<file path="src/rtl/address_sequencer.sv">
// Bounded address stream (linear, wrap, Galois LFSR, constant) with start/abort/done run control.
// Defining ADDRESS_SEQUENCER_STALL_COUNT_EN adds a saturating backpressure counter output, stall_count.
module address_sequencer #(
    parameter int WIDTH       = 48,
    parameter int COUNT_WIDTH = 32
) (
    input  logic                   clock,
    input  logic                   reset,
    input  logic                   start,
    input  logic                   abort,
    input  logic [1:0]             mode,
    input  logic [WIDTH-1:0]       range_start,
    input  logic [WIDTH-1:0]       range_end,
    input  logic [WIDTH-1:0]       range_increment,
    input  logic [WIDTH-1:0]       lfsr_seed,
    input  logic [WIDTH-1:0]       lfsr_taps,
    input  logic [WIDTH-1:0]       lfsr_mask,
    input  logic [WIDTH-1:0]       final_mask,
    input  logic [COUNT_WIDTH-1:0] count,
    output logic                   out_valid,
    input  logic                   out_ready,
    output logic [WIDTH-1:0]       out_address,
    output logic                   busy,
    output logic                   done
`ifdef ADDRESS_SEQUENCER_STALL_COUNT_EN
    ,
    output logic [COUNT_WIDTH-1:0] stall_count
`endif
);

    typedef enum logic [1:0] {
        S_IDLE,
        S_RUN,
        S_DONE
    } state_e;

    typedef enum logic [1:0] {
        MODE_LINEAR = 2'd0,
        MODE_WRAP   = 2'd1,
        MODE_LFSR   = 2'd2,
        MODE_CONST  = 2'd3
    } mode_e;

    state_e                 state_q;
    mode_e                  mode_q;
    logic [WIDTH-1:0]       range_start_q;
    logic [WIDTH-1:0]       range_end_q;
    logic [WIDTH-1:0]       increment_q;
    logic [WIDTH-1:0]       taps_q;
    logic [WIDTH-1:0]       lfsr_mask_q;
    logic [WIDTH-1:0]       final_mask_q;
    logic [WIDTH-1:0]       address_q;
    logic [WIDTH-1:0]       out_address_q;
    logic [COUNT_WIDTH-1:0] remaining_q;
    logic                   valid_q;
    logic                   busy_q;
    logic                   done_q;

    logic [WIDTH-1:0]       address_d;
    logic [WIDTH-1:0]       load_address;
    logic [WIDTH:0]         wrap_sum;
    logic                   beat_fire;

    assign beat_fire    = valid_q & out_ready;
    assign load_address = (mode_e'(mode) == MODE_LFSR) ? lfsr_seed : range_start;
    assign wrap_sum     = {1'b0, address_q} + {1'b0, increment_q};

    // NOTE: always_comb assigns a default first so no path leaves address_d unassigned (no latch).
    always_comb begin
        address_d = address_q;
        case (mode_q)
            MODE_LINEAR: address_d = address_q + increment_q;
            MODE_WRAP: begin
                if (wrap_sum[WIDTH] || (wrap_sum[WIDTH-1:0] > range_end_q)) begin
                    address_d = range_start_q;
                end else begin
                    address_d = wrap_sum[WIDTH-1:0];
                end
            end
            MODE_LFSR: begin
                address_d = ((address_q >> 1) ^ (address_q[0] ? taps_q : '0)) & lfsr_mask_q;
            end
            default: address_d = address_q;
        endcase
    end

    // NOTE: clocked state uses non-blocking assignments so every register samples pre-edge values.
    always_ff @(posedge clock) begin
        if (reset) begin
            state_q       <= S_IDLE;
            mode_q        <= MODE_LINEAR;
            range_start_q <= '0;
            range_end_q   <= '0;
            increment_q   <= '0;
            taps_q        <= '0;
            lfsr_mask_q   <= '0;
            final_mask_q  <= '0;
            address_q     <= '0;
            out_address_q <= '0;
            remaining_q   <= '0;
            valid_q       <= 1'b0;
            busy_q        <= 1'b0;
            done_q        <= 1'b0;
        end else begin
            done_q <= 1'b0;
            case (state_q)
                S_IDLE: begin
                    if (start) begin
                        mode_q        <= mode_e'(mode);
                        range_start_q <= range_start;
                        range_end_q   <= range_end;
                        increment_q   <= range_increment;
                        taps_q        <= lfsr_taps;
                        lfsr_mask_q   <= lfsr_mask;
                        final_mask_q  <= final_mask;
                        address_q     <= load_address;
                        out_address_q <= load_address & final_mask;
                        remaining_q   <= count;
                        busy_q        <= 1'b1;
                        if (count == '0) begin
                            state_q <= S_DONE;
                            done_q  <= 1'b1;
                        end else begin
                            state_q <= S_RUN;
                            valid_q <= 1'b1;
                        end
                    end
                end
                S_RUN: begin
                    if (beat_fire) begin
                        address_q     <= address_d;
                        out_address_q <= address_d & final_mask_q;
                        remaining_q   <= remaining_q - COUNT_WIDTH'(1);
                    end
                    // Abort outranks completion: a final beat accepted with abort gives no done.
                    if (abort) begin
                        state_q <= S_IDLE;
                        valid_q <= 1'b0;
                        busy_q  <= 1'b0;
                    end else if (beat_fire && (remaining_q == COUNT_WIDTH'(1))) begin
                        state_q <= S_DONE;
                        valid_q <= 1'b0;
                        done_q  <= 1'b1;
                    end
                end
                S_DONE: begin
                    state_q <= S_IDLE;
                    busy_q  <= 1'b0;
                end
                default: begin
                    state_q <= S_IDLE;
                    valid_q <= 1'b0;
                    busy_q  <= 1'b0;
                end
            endcase
        end
    end

    assign out_valid   = valid_q;
    assign out_address = out_address_q;
    assign busy        = busy_q;
    assign done        = done_q;

`ifdef ADDRESS_SEQUENCER_STALL_COUNT_EN
    logic [COUNT_WIDTH-1:0] stall_q;

    always_ff @(posedge clock) begin
        if (reset) begin
            stall_q <= '0;
        end else if ((state_q == S_IDLE) && start) begin
            stall_q <= '0;
        end else if (valid_q && !out_ready && (stall_q != '1)) begin
            stall_q <= stall_q + COUNT_WIDTH'(1);
        end
    end

    assign stall_count = stall_q;
`endif

endmodule
</file>
<file path="config.mk">
export PLATFORM = asap7
export DESIGN_NAME = address_sequencer
export DESIGN_NICKNAME = d
export VERILOG_FILES = /design/src/rtl/address_sequencer.sv
export SDC_FILE = /design/constraint.sdc
export NUM_CORES = 1
export LEC_CHECK = 0
export BUFFER_PORTS_ARGS = -buffer_cell BUFx3_ASAP7_75t_R
export CAP_MARGIN = 20
export CORE_ASPECT_RATIO = 1.5
export CORE_MARGIN = 2.5
export CORE_UTILIZATION = 54
export CORNER = TC
export DETAILED_ROUTE_END_ITERATION = 7
export PLACE_DENSITY = 0.79
export SYNTH_ARGS = -nofsm -noshare
export SYNTH_HDL_FRONTEND = slang
export SYNTH_SLANG_ARGS = --single-unit
</file>
<file path="constraint.sdc">
# times in ps, capacitances in fF
create_clock -name clock -period 720 [get_ports clock]
set_clock_uncertainty 20 [all_clocks]
set_input_delay 36 -clock clock [delete_from_list [all_inputs] [get_ports clock]]
set_output_delay 36 -clock clock [all_outputs]
set_load 3 [all_outputs]
</file>
==> flow_metrics.py, run 1 <==
metrics = {
    "setup_path": {
        "cp_max_fo": 7,
        "worst-setup-path-type": "flop to flop",
        "crit_required_ps": 791,
        "cp.arrival_ps": 824,
        "slowest_stage": "DFFHQNx1",
        "end_kind": "flop",
        "path_cells": "BUFx3 > AOI211x1 > AO211x2 > AND4x2 > OR3x1 > XNOR2x2 > XNOR2x2 > AO221x1 > OR5x1 > OR5x1 > OR5x1 > AND2x2 > OA31x2 > AO222x2 > AO33x2 > OA211x2",
        "r2r_slack_ps": -33,
        "start_kind": "flop",
        "crit_top_cell": "OR5x1",
        "critPathMaxStageDelay_ps": 66,
    },
    "routing": {
        "first_iter_violations": 1635,
        "drc": 0,
        "dr_total_vias": 47841,
        "wirelength_um": 17900,
        "wire_per_inst_um": 3.14,
        "drtAntennaViolNets": 0,
        "drt-vias-per-instance": 8.38,
        "firstDrtPassIters": 6,
    },
    "synthesis": {
        "yosysUniqueCellTypes": 48,
        "async_flop_share": 0,
        "yosysSeqAreaShare": 0.277,
        "synth_area_leaders": "DFFHQNx1, OA211x2, AO21x1",
        "yosysTopAreaCellShare": 0.277,
        "synth_area_um2": 446,
        "ys_dominant_reg_cell": "DFFHQNx1",
        "synthesis.nets": 3984,
        "yosys_warnings": 1,
        "synth_seq_cells": 423,
        "netlist_instances": 3608,
        "synth_top_cell_by_area": "DFFHQNx1",
        "synth.avg_cell_area_um2": 0.124,
    },
    "power": {
        "power.internal_mw": 2.06,
        "p_sw_frac": 0.381,
        "power.density_mw_per_mm2": 5460,
        "power.leakage_nw": 575,
        "ir_drop_mv": 2.82,
        "power.switching_mw": 1.27,
        "sequentialPowerShare": 0.290,
        "combPwrFrac": 0.549,
        "clkPwrFrac": 0.161,
    },
    "global_route": {
        "globalRoute.busiestLayer": "M2",
        "grt_max_degree": 115,
        "grt_pass1_vias": 38990,
        "grtUsagem2": 0.352,
        "grt.m3_usage": 0.316,
        "grt_pass1_wl_um": 23000,
        "grt-ovfl-total": 0,
        "grtUsagem4": 0.0722,
        "grt_use_total": 0.160,
    },
    "clocking": {
        "cts_num_sinks": 423,
        "cts_buffers": 23,
        "htree_num_levels": 1,
        "clockRootBuffer": "BUFx8",
        "cts-root-to-sink-buffers": 3,
        "path_clk_slew_ps": 19,
        "clk_latency_ps": 102,
        "cts_tree": "done",
    },
    "floorplanning": {
        "io_pins": 426,
        "die_area_mm2": 0.00114,
        "core_um2": 814,
        "fp.dieW_um": 28.5,
        "die_y_um": 40.2,
        "start_util": 0.547,
        "rows": 129,
    },
    "sta": {
        "worst_slack_ps": -33.4,
        "fin_crit_ps": 753,
        "slew_headroom": -0.00740,
        "fmax_mhz": 1330,
        "setup_viol": 92,
        "rsz0062_at_grt": "true",
        "worst_pin_slew_ps": 322,
        "fin_crit_sh": 1.05,
        "slew_viol_final": 9,
        "hold_viol": 0,
    },
    "flow_run": {
        "drv_cap": 0,
    },
    "final_layout": {
        "n_antenna_cell": 0,
        "syn_to_final_growth_pct": 37.1,
        "nets": 5810,
        "layout-drive-gt1-share": 0.592,
        "fin_area_um2": 611,
        "instances_no_fill": 5708,
    },
    "run_status": {
        "status": "complete, but fails checks",
        "failed_checks": "slew limit, setup timing",
    },
    "placement": {
        "gp_congestion": 0.695,
        "hpwl_um": 11500,
        "dp_slack_ps": -23.6,
        "portBuffers": 425,
        "placed_cells_incl_taps": 4368,
        "dpl_cell_area_um2": 503,
    },
    "hold_path": {
        "hold_class": "primary input to flop",
    },
}
kinds of logic (layout without fill, tap and decap cells):
group | after synthesis | count (layout) | synth area share
buffers and inverters | 560 | 2400 | 0.0771
flip-flops | 423 | 423 | 0.277
XOR/XNOR | 172 | 172 | 0.0620
AO/OA/AOI/OAI | 1308 | 1310 | 0.345
AND/OR/NAND/NOR | 1114 | 1114 | 0.230
adder cells (fa/ha/maj) | 31 | 31 | 0.00929
critical path, delay by kind of cell (launching register included):
kind,cells,cell delay [ps]
AND/OR/NAND/NOR,6,263
AO/OA/AOI/OAI,7,288
XOR/XNOR,2,68
flip-flops,1,66
buffers and inverters,1,31
sequential cells by signal, summed over array words and instances (netlist names), 2 cells and up:
signal	count
range_end_q	48
increment_q	48
remaining_q	32
final_mask_q	48
address_q	48
range_start_q	48
taps_q	48
lfsr_mask_q	48
mode_q	2
out_address	48
state_q	2
final timing paths:
check | start | to | depth (start not counted)
worst min-delay path | final_mask[20] | final_mask_q[20]$_SDFFE_PP0P_ | 5
worst min register to register | out_address[1]$_SDFFE_PP0P_ | out_address[1]$_SDFFE_PP0P_ | 1
worst max register to register | address_q[4]$_SDFFE_PP0P_ | out_address[7]$_SDFFE_PP0P_ | 16
worst max-delay path | address_q[4]$_SDFFE_PP0P_ | out_address[7]$_SDFFE_PP0P_ | 16
through the flow:
step | power [mW] | hold slack, ps | util | setup TNS, ps
5_1_grt | 3.38 | 0.580 | 0.750 | -2058
6_report | 3.34 | 3.35 | 0.750 | -1797
4_1_cts | 3.19 | -50.8 | 0.713 | -140
3_3_place_gp | 2.52 | 41.4 | 0.618 | -329
2_1_floorplan | 2.17 | 22.8 | - | -755
3_5_place_dp | 2.53 | 41.3 | 0.618 | -654
synthesized netlist by cell type, types with 10 or more instances:
| cell | instances |
|---|---|
| DFFHQNx1 | 423 |
| OA211x2 | 385 |
| AO21x1 | 373 |
| NAND2x1 | 347 |
| INVx1 | 259 |
| BUFx2 | 257 |
| AND2x2 | 181 |
| AND3x1 | 132 |
| OA21x2 | 123 |
| XNOR2x2 | 116 |
| AOI21x1 | 104 |
| NOR2x1 | 97 |
| OR3x1 | 79 |
| OR2x2 | 77 |
| AND4x1 | 68 |
| AO221x1 | 68 |
| OAI21x1 | 68 |
| OR4x1 | 58 |
| XOR2x2 | 54 |
| OA31x2 | 34 |
| BUFx3 | 32 |
| AO32x1 | 30 |
| MAJx2 | 30 |
| OR5x1 | 26 |
| OAI22x1 | 25 |
| AOI211x1 | 22 |
| AO211x2 | 21 |
| AND5x1 | 17 |
| AO31x2 | 15 |
| NOR3x1 | 15 |
| AOI221x1 | 10 |
| NAND3x1 | 10 |
area by class of cell:
cell class | count | area (um^2)
fill | 3296 | 203
clock buffer | 32 | 8.57
sequential | 423 | 123
multi-input combinational | 2627 | 289
inverter | 259 | 11.4
timing repair buffer | 2100 | 169
clock inverter | 9 | 1.85
tap | 258 | 7.52
per-layer routing:
layer | share of wire | up-vias | wire length (um)
M7 | 0 | - | 0
M3 | 0.48 | 5658 | 8570
M2 | 0.28 | 24781 | 4940
M4 | 0.19 | 710 | 3490
M6 | 0.0017 | 0 | 30
M5 | 0.052 | 24 | 925
M1 | - | 16668 | -
power groups by stage:
stage	Clock (mW)	Sequential (mW)	Combinational, mW
6_report	0.536	0.968	1.83
4_1_cts	0.525	0.961	1.71
5_1_grt	0.545	0.969	1.87
3_5_place_dp	0	0.984	1.55
2_1_floorplan	0	0.951	1.22
3_3_place_gp	0	0.984	1.54
cell usage in the layout (no fill, tap or decap), types with 41 or more instances in the layout:
master	Yosys	layout
NOR2x1	97	96
BUFx6f	4	41
AND3x1	132	131
XOR2x2	54	54
BUFx3	32	786
XNOR2x2	116	116
BUFx2	257	1266
OA211x2	385	385
OR4x1	58	57
AND4x1	68	65
AOI21x1	104	104
INVx1	259	256
OR3x1	79	79
AO221x1	68	67
AO21x1	373	371
OR2x2	77	77
NAND2x1	347	346
AND2x2	181	178
OA21x2	123	123
OAI21x1	68	68
DFFHQNx1	423	418
timing repair:
item	CTS	global route
pin swaps	26	38
setup buffers	16	14
endpoints found under the setup margin	76	96
gates cloned	2	1
hold buffers	886	378
gates resized for setup	17	15
endpoints found under the hold margin	406	341
Note: power is estimated with default switching activity, not from simulation.
==> run 2, diff against run 1 <==
--- a/config.mk
+++ b/config.mk
@@ -13,6 +13,7 @@
 export CORNER = TC
 export DETAILED_ROUTE_END_ITERATION = 7
 export PLACE_DENSITY = 0.79
+export SLEW_MARGIN = 20
 export SYNTH_ARGS = -nofsm -noshare
 export SYNTH_HDL_FRONTEND = slang
 export SYNTH_SLANG_ARGS = --single-unit
==> constraint.sdc (replaced) <==
# times in ps, capacitances in fF
create_clock -name clock -period 630 [get_ports clock]
set_clock_uncertainty 20 [all_clocks]
set_input_delay 31.5 -clock clock [delete_from_list [all_inputs] [get_ports clock]]
set_output_delay 31.5 -clock clock [all_outputs]
set_load 3 [all_outputs]
==> flow_metrics.py, run 2 (same netlist as run 1, synthesis figures left out) <==
metrics = {
    "clocking": {
        "clockRootBuffer": "BUFx8",
        "cts_buffers": 23,
        "htree_num_levels": 1,
        "path_clk_slew_ps": 20,
        "cts_num_sinks": 423,
        "clk_latency_ps": 101,
        "cts-root-to-sink-buffers": 3,
        "cts_tree": "done",
    },
    "setup_path": {
        "path_cells": "BUFx6f > AOI211x1 > AO211x2 > AND4x2 > OR3x1 > OA21x2 > XNOR2x2 > OR4x1 > OR3x1 > OR4x1 > OR3x1 > OA21x2 > AO31x2 > BUFx12f > OR4x1 > OA211x2 > AOI221x1",
        "worst-setup-path-type": "flop to flop",
        "critPathMaxStageDelay_ps": 67,
        "slowest_stage": "DFFHQNx1",
        "cp.arrival_ps": 810,
        "end_kind": "flop",
        "cp_max_fo": 10,
        "crit_required_ps": 685,
        "start_kind": "flop",
    },
    "power": {
        "power.leakage_nw": 601,
        "power.density_mw_per_mm2": 6230,
        "ir_drop_mv": 3.81,
    },
    "floorplanning": {
        "fp.dieW_um": 28.5,
        "core_um2": 814,
        "die_area_mm2": 0.00114,
        "rows": 129,
        "start_util": 0.547,
        "die_y_um": 40.2,
        "io_pins": 426,
    },
    "global_route": {
        "grt_pass1_wl_um": 23400,
        "grt-ovfl-total": 0,
        "grt_max_degree": 280,
        "grt_pass1_vias": 40009,
        "grt_use_total": 0.163,
    },
    "hold_path": {
        "hold_class": "primary input to flop",
    },
    "final_layout": {
        "fin_area_um2": 625,
        "nets": 5973,
        "final_common_cell": "BUFx2",
        "fin_util": 0.767,
        "syn_to_final_growth_pct": 40.2,
        "n_antenna_cell": 0,
        "layout-drive-gt1-share": 0.604,
        "layout_common_cells": "BUFx2, BUFx3, DFFHQNx1",
    },
    "placement": {
        "gp_congestion": 0.698,
        "dpl_cell_area_um2": 518,
        "hpwl_um": 11600,
        "portBuffers": 425,
    },
    "sta": {
        "fin_crit_ps": 755,
        "hold_viol": 0,
        "fin_crit_sh": 1.20,
        "setup_viol": 96,
        "rsz0062_at_grt": "true",
        "slew_viol_final": 0,
        "slew_headroom": 0.196,
        "worst_slack_ps": -125,
        "fmax_mhz": 1330,
        "worst_pin_slew_ps": 257,
    },
    "flow_run": {
        "drv_cap": 0,
    },
    "routing": {
        "dr.max_layer_used": "M7",
        "dr_wl_m3_um": 8510,
        "wirelength_um": 18000,
        "m4_wirelength_um": 3420,
        "drt-vias-per-instance": 8.20,
        "dr_total_vias": 48132,
        "wire_per_inst_um": 3.06,
        "drc": 0,
        "firstDrtPassIters": 5,
        "first_iter_violations": 1477,
        "drt-m2-wl_um": 4960,
        "drtAntennaViolNets": 0,
    },
    "run_status": {
        "status": "complete, but fails checks",
        "failed_checks": "setup timing",
    },
}
[run 2: cell types whose count changed in the layout (fill, tap and decap cells not counted), sizes merged]
cell / before / now
OA31: 35 / 34
BUF: 2132 / 2298
AO31: 16 / 15
INV: 264 / 266
CKINVDC: 4 / 1
[run 2: path summary, 6_finish.rpt]
path / from / end / slack [ps] / cells after the start
setup / recovery: address_q[5]$_SDFFE_PP0P_ / address_q[8]$_SDFFE_PP0P_ / -125 / 17
hold / removal: lfsr_seed[18] / out_address[18]$_SDFFE_PP0P_ / 4 / 7
setup reg to reg: address_q[5]$_SDFFE_PP0P_ / address_q[8]$_SDFFE_PP0P_ / -125 / 17
hold reg to reg: final_mask_q[3]$_SDFFE_PP0P_ / out_address[3]$_SDFFE_PP0P_ / 48 / 2
[run 2: power breakdown]
group / switching [mW] / internal, mW
Sequential: 0.123 / 0.984
Clock: 0.303 / 0.289
Combinational: 1.03 / 1.16
[run 2: area by class of cell]
cell class,count,area (um^2)
multi-input cells,2625,289
fillers,3329,189
repair buffers,2265,185
flip-flops and latches,423,123
inverters,259,11.4
clock buffers,33,8.51
well taps,258,7.52
clock inverters,8,0.962
[run 2: layer usage]
layer	global-route usage	up-vias
M6	0	4
M1	-	16991
M4	0.0727	741
M2	0.347	24875
M7	0.000918	-
M5	0.0448	8
M3	0.327	5513
[run 2: metrics by stage]
| step | hold slack (ps) | worst slack [ps] | power (mW) | cells | setup TNS [ps] |
|---|---|---|---|---|---|
| detailed placement | 37.3 | -101 | 3.00 | 4525 | -8042 |
| floorplan | 18.3 | -112 | 2.48 | 3608 | -9096 |
| CTS | -49.6 | -97.7 | 3.73 | 5497 | -7819 |
| global placement | 37.5 | -95.8 | 2.99 | 4525 | -7598 |
| finish | 4.02 | -125 | 3.89 | 5871 | -10209 |
| global route | -0.662 | -135 | 3.95 | 5871 | -10969 |
[run 2: repair_timing]
item                       CTS  global route
gates resized for setup     20            12
setup buffers               14             6
hold endpoints to repair   414           365
setup endpoints to repair   96            96
hold buffers               917           365
pin swaps                   31            29
cloned                       0             2
[run 2: worst max-delay path, delay by kind of cell, from the launching register on]
| kind | cells | cell delay, ps |
|---|---|---|
| flops | 1 | 67 |
| buf+inv | 2 | 60 |
| xor+xnor | 1 | 38 |
| simple gates | 7 | 275 |
| compound gates | 7 | 251 |
